**src/rtl/alu_decode_stage.sv**
```systemverilog
// alu_decode_stage: RV32I OP/OP-IMM/LUI decode to ALU op + operands, one registered valid/ready stage.
// Define ALU_DECODE_ILLEGAL_CNT_EN to add a saturating illegal_count output.
module alu_decode_stage #(
  parameter logic RD_ZERO_SUPPRESS = 1'b1
) (
  input  logic        clk,
  input  logic        rst,
  input  logic        in_valid,
  output logic        in_ready,
  input  logic [31:0] instr,
  input  logic [31:0] rs1_data,
  input  logic [31:0] rs2_data,
  output logic        out_valid,
  input  logic        out_ready,
  output logic [4:0]  alu_op,
  output logic [31:0] operand_a,
  output logic [31:0] operand_b,
  output logic [4:0]  rd,
  output logic        reg_write,
  output logic        illegal
`ifdef ALU_DECODE_ILLEGAL_CNT_EN
  ,
  output logic [15:0] illegal_count
`endif
);
  localparam logic [4:0] OP_ADD = 5'd0, OP_SUB = 5'd1, OP_AND = 5'd2, OP_OR = 5'd3, OP_XOR = 5'd4,
                         OP_SLL = 5'd5, OP_SRL = 5'd6, OP_SRA = 5'd7, OP_SLT = 5'd8, OP_SLTU = 5'd9;
  logic [6:0]  opcode, f7;
  logic [2:0]  f3;
  logic [4:0]  base_op, d_op;
  logic [31:0] d_a, d_b;
  logic        d_ill, d_rw, shift, accept;
  logic        unused_rs1_idx;
  assign opcode = instr[6:0];
  assign f3 = instr[14:12];
  assign f7 = instr[31:25];
  assign unused_rs1_idx = ^instr[19:15];
  assign in_ready = !out_valid || out_ready;
  assign accept = in_valid && in_ready;
  always_comb begin
    case (f3)
      3'b000:  base_op = OP_ADD;
      3'b001:  base_op = OP_SLL;
      3'b010:  base_op = OP_SLT;
      3'b011:  base_op = OP_SLTU;
      3'b100:  base_op = OP_XOR;
      3'b101:  base_op = OP_SRL;
      3'b110:  base_op = OP_OR;
      default: base_op = OP_AND;
    endcase
  end
  always_comb begin
    d_op = OP_ADD;
    d_a = '0;
    d_b = '0;
    d_ill = 1'b1;
    shift = f3[1:0] == 2'b01;
    if (opcode == 7'b0110011) begin
      d_ill = !(f7 == 7'h00 || (f7 == 7'h20 && (f3 == 3'b000 || f3 == 3'b101)));
      d_op = f7[5] ? (f3[2] ? OP_SRA : OP_SUB) : base_op;
      d_a = rs1_data;
      d_b = rs2_data;
    end else if (opcode == 7'b0010011) begin
      d_ill = shift && !(f7 == 7'h00 || (f3[2] && f7 == 7'h20));
      d_op = (shift && f7[5]) ? OP_SRA : base_op;
      d_a = rs1_data;
      d_b = shift ? {27'b0, instr[24:20]} : {{20{instr[31]}}, instr[31:20]};
    end else if (opcode == 7'b0110111) begin
      d_ill = 1'b0;
      d_b = {instr[31:12], 12'b0};
    end
    // Illegal bundles carry a neutral ADD 0,0 so the ALU never sees garbage
    if (d_ill) begin
      d_op = OP_ADD;
      d_a = '0;
      d_b = '0;
    end
  end
  assign d_rw = !d_ill && !(RD_ZERO_SUPPRESS && instr[11:7] == 5'd0);
  always_ff @(posedge clk or posedge rst) begin
    if (rst) begin
      out_valid <= 1'b0;
      alu_op <= OP_ADD;
      operand_a <= '0;
      operand_b <= '0;
      rd <= '0;
      reg_write <= 1'b0;
      illegal <= 1'b0;
    end else if (in_ready) begin
      out_valid <= in_valid;
      if (in_valid) begin
        alu_op <= d_op;
        operand_a <= d_a;
        operand_b <= d_b;
        rd <= instr[11:7];
        reg_write <= d_rw;
        illegal <= d_ill;
      end
    end
  end
`ifdef ALU_DECODE_ILLEGAL_CNT_EN
  always_ff @(posedge clk or posedge rst) begin
    if (rst) illegal_count <= '0;
    else if (accept && d_ill && illegal_count != 16'hFFFF) illegal_count <= illegal_count + 16'd1;
  end
`else
  logic unused_accept;
  assign unused_accept = accept;
`endif
endmodule

```
**config.mk**
```make
export PLATFORM = asap7
export DESIGN_NAME = alu_decode_stage
export DESIGN_NICKNAME = d
export VERILOG_FILES = /design/src/rtl/alu_decode_stage.sv
export SDC_FILE = /design/constraint.sdc
export NUM_CORES = 1
export LEC_CHECK = 0
export BUFFER_PORTS_ARGS = -buffer_cell BUFx4_ASAP7_75t_R
export CORE_MARGIN = 0.5
export CORE_UTILIZATION = 50
export CORNER = TC
export CTS_CLUSTER_DIAMETER = 15
export CTS_CLUSTER_SIZE = 40
export DETAILED_ROUTE_END_ITERATION = 12
export GPL_TIMING_DRIVEN = 0
export PLACE_DENSITY_LB_ADDON = 0.05
export RECOVER_POWER = 25
export SETUP_SLACK_MARGIN = 2.0
export SLEW_MARGIN = 20
export SYNTH_ARGS = -nofsm -noshare
export SYNTH_HDL_FRONTEND = slang
export SYNTH_SLANG_ARGS = --single-unit
```
**constraint.sdc**
```tcl
# times in ps, capacitances in fF
create_clock -name clk -period 280 [get_ports clk]
set_input_delay 42 -clock clk [delete_from_list [all_inputs] [get_ports clk]]
set_output_delay 42 -clock clk [all_outputs]
set_load 5 [all_outputs]
```
==> flow_metrics.tcl, run 1 <==
set metrics [dict create \
    p_switching_uw 223.4 \
    max_stage_delay_ps 66 \
    layout-drive-gt1-share_pct 52.86 \
    busiest_layer "M2" \
    hold_viol_final 0 \
    final_max_slew_viol_count 0 \
    drcViolationCount 0 \
    viasPerCell 6.604 \
    hp-start "rs1_data[1]" \
    slowest_stage "DFFASRHQNx1" \
    die_w_microns 11.50 \
    crit_buf_inv 2 \
    reg2regPathDepth 6 \
    m3_usage_pct 25.04 \
    layout_commonest_cell "BUFx4" \
    dr.first_iter.drc_count 163 \
    slew_headroom_pct 53.54 \
    vias 4887 \
    worstPathMaxFanout 10 \
    rsz0062_at_grt "no" \
    gp_congestion 0.5447 \
    clkPwrFrac_pct 32.0 \
    ys_ff_latch 76 \
    io_buffers 175 \
    avgSynthCellArea_sq_um 0.1545 \
    switching_share_pct 35.07 \
    path_cells "OR2x2, BUFx3, AND2x2, AND4x2, BUFx6f, AO22x2" \
    p_int_uw 413.5 \
    yosysSeqAreaShare_pct 52.23 \
    layout_setup_ws_ps 11.83 \
    min_to "operand_a[1]" \
    critPathCaptureType "flip-flop" \
    ff2ff_setup_slack_ps 12 \
    start_kind "flip-flop" \
    areaGrowthSynthToFinish_pct 51.28 \
    grt_pass1_wl_mm 2.173 \
    final_cell_mix "175 x BUFx4, 84 x INVx1, 76 x DFFASRHQNx1, 76 x TIEHIx1, 59 x BUFx2" \
    ys_types 31 \
    syn_area_sq_um 55.16 \
    power.leakage_uw 0.06787 \
    dp.cells 685 \
    r2r_end "operand_a[17]" \
    dr_wl_m3_microns 671 \
    powerDensity_mw_per_mm2 7633 \
    cts_tree "built" \
    holdPathStages 3 \
    crit_type "flip-flop to flip-flop" \
    cp.required_ps 328 \
    cp.arrival_ps 317 \
    ioPinCount 178 \
    period_minus_slack_ps 268.2 \
    grt_overflow 0 \
    insertion_delay_ps 67 \
    cts_max_level 3 \
    syn_inst 357 \
    clkTransAtPathRegs_ps 41 \
    clock_path_buffers 2 \
    fin_worst_skew_ps 6.895 \
    place_hpwl_mm 1.045 \
    dpl_cell_area_sq_um 79.18 \
    maxCapViolations 0 \
    ant_nets 0 \
    initial_core_util_pct 51.58 \
    power.total_uw 636.9 \
    cts_buffers 9 \
    clkSinkCount 76 \
    fmax_mhz 3729 \
    wl_m4_microns 173 \
    wl_per_cell_microns 1.851 \
    pwr-share-comb_pct 32.1 \
    use_m4_pct 4.130 \
    holdCritPathClass "input port to flip-flop" \
    cp-startpoint "out_valid" \
    dpl_worst_slack_ps -11.67 \
    drtPass1Iterations 4 \
    track_usage_pct 12.65 \
    design_area_sq_um 83.44 \
    die_y_microns 11.50 \
    die-area_sq_um 132.3 \
    setup_viol 0 \
    critPathTopFamily "simple AND/OR/NAND/NOR gates" \
    ir_worst_vdd_v 0.003918 \
    tightest_slew_ps 148.7 \
    r2r_start "out_valid" \
    core-area_sq_um 106.9 \
    grt_max_degree 35 \
    p_seq_share_pct 35.9 \
    first_global_vias 4651 \
    nNetsFinal 759 \
    placementRows 38 \
    whs_ps 10.07 \
    n_antenna_cell 0 \
    ys.warnings.count 1 \
    root_buffer "BUFx2" \
    totalWireLength_mm 1.370 \
    wl_m2_microns 453 \
    use_m2_pct 28.98 \
    run_status "finished clean" \
    fin_crit_sh_pct 95.78 \
    final_cells 740 \
]
-- worst min-delay path: stages --
cell    delay (ps)
BUFx2           15
BUFx4           24
AO22x2          19
-- power groups by stage --
stage | Sequential (uW) | Combinational, uW | Clock (uW)
4_1_cts | 228 | 205 | 205
5_1_grt | 229 | 212 | 214
2_1_floorplan | 236 | 111 | 0
3_5_place_dp | 236 | 196 | 0
6_report | 228 | 205 | 204
3_3_place_gp | 236 | 191 | 0
-- how the worst max path moves through the flow --
stage | slack [ps] | end | cells past startpoint
2_1_floorplan | 24 | operand_b[17] | 7
5_1_grt | 6 | operand_a[17] | 6
3_5_place_dp | -12 | operand_a[27] | 7
6_report | 12 | operand_a[17] | 6
4_1_cts | 3 | operand_b[23] | 7
3_3_place_gp | -35 | operand_b[0] | 2
-- kinds of logic (layout without fill, tap and decap cells) --
group	count (synthesis)	after routing	share of synthesized area (%)
xor+xnor	1	1	0.2908
compound gates	121	121	28.28
other cells	2	77	0.1586
simple gates	47	47	8.062
buf+inv	110	342	10.97
flops	76	76	52.23
-- layer usage --
metal | up-vias | share of wire [%]
M1 | 1773 | -
M2 | 2574 | 33
M3 | 428 | 49
M4 | 112 | 13
M5 | 0 | 5.2
M6 | 0 | 0
M7 | - | 0
-- stage by stage --
step	util, %	setup TNS (ps)
final	78.03	0
after global routing	78.03	0
after CTS	78.24	0
after detailed placement	74.05	-316.4
after global placement	73.43	-2675
after floorplan	-	0
-- timing repair --
| item | 4_1_cts | 5_1_grt |
|---|---|---|
| setup buffers | 1 | 3 |
| pin swaps | 0 | 1 |
| hold buffers | 35 | 0 |
| endpoints found under the setup margin | 2 | 57 |
| hold endpoints to repair | 42 | 0 |
| resized for setup | 0 | 3 |
-- sequential cells by signal, summed over array words and instances (netlist names) --
register   cells
rd             5
reg_write      1
operand_a     32
alu_op         4
operand_b     32
out_valid      1
illegal        1
-- area by class of cell --
type                    count  area [sq um]
clock inverters             3        0.4957
fillers                   514         23.49
well taps                  76         2.216
repair buffers            216         20.91
tie cells                  77         3.368
clock buffers              13         1.341
multi-input cells         169         20.21
flip-flops and latches     76         28.81
inverters                  85         3.732
plain buffers              25         2.362
-- cell usage after synthesis, drive strengths merged --
master     number  area, sq um
NOR2            2       0.1750
AO221          27        3.937
BUF            25        2.318
OR4             4       0.4082
OAI21           1       0.1166
XNOR2           1       0.1604
AND2           11       0.9623
AND3            6       0.5249
OR3             2       0.1750
AOI211          1       0.1750
NAND2           5       0.4957
TIELO           1      0.04374
OA211          31        3.616
DFFASRHQN      76        28.81
OR5             2       0.2333
AO21           15        1.312
TIEHI           1      0.04374
AND5            3       0.3499
AND4            3       0.3353
AO31            1       0.2333
AOI221          1       0.2041
INV            85        3.732
OA21            7       0.7144
AO22           37        5.293
OR2             9       0.7873
(Power assumes the default switching activity.)
==> run 2: changes to the inputs <==
--- a/config.mk
+++ b/config.mk
@@ -5,6 +5,7 @@
 export SDC_FILE = /design/constraint.sdc
 export NUM_CORES = 1
 export LEC_CHECK = 0
+export ABC_AREA = 1
 export BUFFER_PORTS_ARGS = -buffer_cell BUFx4_ASAP7_75t_R
 export CORE_MARGIN = 0.5
 export CORE_UTILIZATION = 50
==> run 2 against run 1 <==
  * Die area grew 35%
  * Sequential power down 2%
  * Clock skew shrank 3.0 ps
  * Power is 3.8% higher
  * Clock-buffer cell count unchanged
  * Largest cell class is now multi-input combinational cells
==> flow_metrics.tcl, run 2 <==
set metrics [dict create \
    synth.area.top_cells "DFFASRHQNx1 38%, NAND2x1 20%, OAI21x1 10%" \
    synthArstFlopShare_pct 100.0 \
    yosysTopAreaCell "DFFASRHQNx1" \
    layout_commonest_cell "BUFx4" \
    critPathCaptureType "flip-flop" \
    drcViolationCount 0 \
    n_antenna_cell 0 \
    totalWireLength_mm 1.615 \
    switching_share_pct 37.36 \
    synth_top_flop_cell "DFFASRHQNx1" \
    die-area_sq_um 178.8 \
    first_global_vias 5805 \
    r2r_start "out_valid" \
    p_int_uw 414.1 \
    holdCritPathClass "input port to flip-flop" \
    vias 5767 \
    gp_congestion 0.5879 \
    start_kind "flip-flop" \
    hp-start "instr[8]" \
    design_area_sq_um 102.5 \
    reg2regPathDepth 7 \
    cts_buffers 9 \
    die_w_microns 13.37 \
    pwr-share-comb_pct 31.8 \
    final_max_slew_viol_count 0 \
    yosysSeqAreaShare_pct 37.65 \
    fin_worst_skew_ps 3.919 \
    cp.arrival_ps 309 \
    io_buffers 174 \
    fmax_mhz 3786 \
    syn_area_sq_um 76.53 \
    core-area_sq_um 149.6 \
    cts_max_level 3 \
    slew_headroom_pct 40.89 \
    grt_max_degree 32 \
    tightest_slew_ps 189.1 \
    reg_top3 "operand_a: 32 flops, operand_b: 32 flops, rd: 5 flops" \
    wl_per_cell_microns 1.686 \
    min_to "rd[1]" \
    whs_ps 3.896 \
    clkPwrFrac_pct 34.3 \
    maxCapViolations 0 \
    hold_viol_final 0 \
    final_cell_mix "183 x BUFx4, 173 x NAND2x1, 90 x INVx1, 76 x DFFASRHQNx1, 76 x TIEHIx1" \
    dp.cells 941 \
    run_status "finished clean" \
    placementRows 45 \
    grt_pass1_wl_mm 2.615 \
    track_usage_pct 11.44 \
    cp.required_ps 325 \
    drtPass1Iterations 4 \
    cts_tree "built" \
    clock_path_buffers 2 \
    power.leakage_uw 0.08240 \
    nNetsFinal 964 \
    avgSynthCellArea_sq_um 0.1276 \
    p_switching_uw 247.0 \
    dpl_cell_area_sq_um 100.9 \
    root_buffer "BUFx4" \
    die_y_microns 13.37 \
    ff2ff_setup_slack_ps 16 \
    dr.first_iter.drc_count 65 \
    areaGrowthSynthToFinish_pct 33.89 \
    ys.warnings.count 1 \
    setup_viol 0 \
    ir_worst_vdd_v 0.002335 \
    netlist.area_leader.share_pct 37.65 \
    period_minus_slack_ps 264.1 \
    clkSinkCount 76 \
    viasPerCell 6.020 \
    clkTransAtPathRegs_ps 25 \
    syn_inst 600 \
    insertion_delay_ps 63 \
    ant_nets 0 \
    ioPinCount 178 \
    nFillCells 863 \
    grt_overflow 0 \
    fin_crit_sh_pct 94.32 \
    initial_core_util_pct 51.16 \
    synth.top_cells.by_count "173 x NAND2x1, 90 x INVx1, 76 x DFFASRHQNx1" \
    place_hpwl_mm 1.315 \
    powerDensity_mw_per_mm2 6452 \
    layout-drive-gt1-share_pct 29.38 \
    synth_most_common_cell "NAND2x1" \
    setup_tns_ps 0 \
    final_cells 958 \
    worstPathMaxFanout 10 \
    ys_types 22 \
    crit_type "flip-flop to flip-flop" \
    r2r_end "alu_op[0]" \
    p_seq_share_pct 33.9 \
    holdPathStages 2 \
    rsz0062_at_grt "no" \
    ys_ff_latch 76 \
]
run 2: changes by cell type in the layout (fill, tap and decap cells not counted), moves of 8 or more:
cell     change
NAND3x1     +32
OA211x2     -31
AO22x2      -30
NAND2x1    +169
AO21x1      -10
BUFx2       -29
NOR2x1      +35
AO221x1     -27
OR2x2        -9
OAI21x1     +66
AOI21x1     +49
BUFx4        +8
run 2: timing repair:
action | in CTS | in global routing
setup buffers | 0 | 0
setup endpoints to repair | 51 | 43
endpoints found under the hold margin | 20 | 1
gates resized for setup | 7 | 2
hold buffers | 1 | 1
run 2: cell type report:
type                    instances  area [sq um]  area share (%)
multi-input cells             389         40.44           39.47
flip-flops and latches         76         28.81           28.12
repair buffers                178         18.05           17.62
inverters                      94         4.170           4.069
tie cells                      77         3.368           3.287
plain buffers                  39         3.149           3.073
well taps                      90         2.624           2.561
clock buffers                  13         1.677           1.636
clock inverters                 2        0.1750          0.1707
run 2: critical path, cell delays in order (launching register included):
cell and delay [ps]:
DFFASRHQNx1 65, NOR2x1 21, NOR2x1 18, BUFx3 32
AND2x2 36, BUFx3 38, OAI21x1 20, OAI21x1 15
run 2: kinds of logic after synthesis:
group | count (synthesis) | share of synthesized area (%)
flops | 76 | 37.65
buf+inv | 133 | 9.392
compound gates | 129 | 19.38
simple gates | 260 | 33.47
other cells | 2 | 0.1143
run 2: power groups by stage:
stage	Sequential, uW	Combinational, uW	Clock [uW]
finish	224	210	227
CTS	224	213	230
detailed placement	230	212	0
global route	225	219	239
global placement	230	207	0
floorplan	229	127	0
run 2: how the worst max path moves through the flow:
stage,start,to,slack (ps),cells after the start
4_1_cts,out_valid,alu_op[0],5,7
3_3_place_gp,rst,operand_b[2],-42,2
3_5_place_dp,instr[6],operand_b[23],-30,11
5_1_grt,out_valid,operand_b[26],7,7
6_report,out_valid,alu_op[0],16,7
2_1_floorplan,instr[30],operand_b[16],22,10
run 2: metal layers:
metal / share of wire (%) / wire length (microns) / global-route usage, % / vias to the layer above
M1: - / - / - / 2288
M2: 37 / 601 / 25.66 / 2996
M3: 48 / 772 / 22.75 / 363
M4: 9.1 / 147 / 2.858 / 120
M5: 5.9 / 95 / 4.844 / 0
M6: 0 / 0 / 0 / 0
M7: 0 / 0 / 0 / -
run 2: per-stage QoR:
stage	util [%]	setup WS (ps)	total power, uW
after floorplan	-	21.55	356.6
after global placement	66.98	-41.55	437.3
after detailed placement	67.43	-29.99	442.1
after CTS	68.78	5.492	666.8
after global routing	68.50	6.576	683.3
final	68.50	15.90	661.1
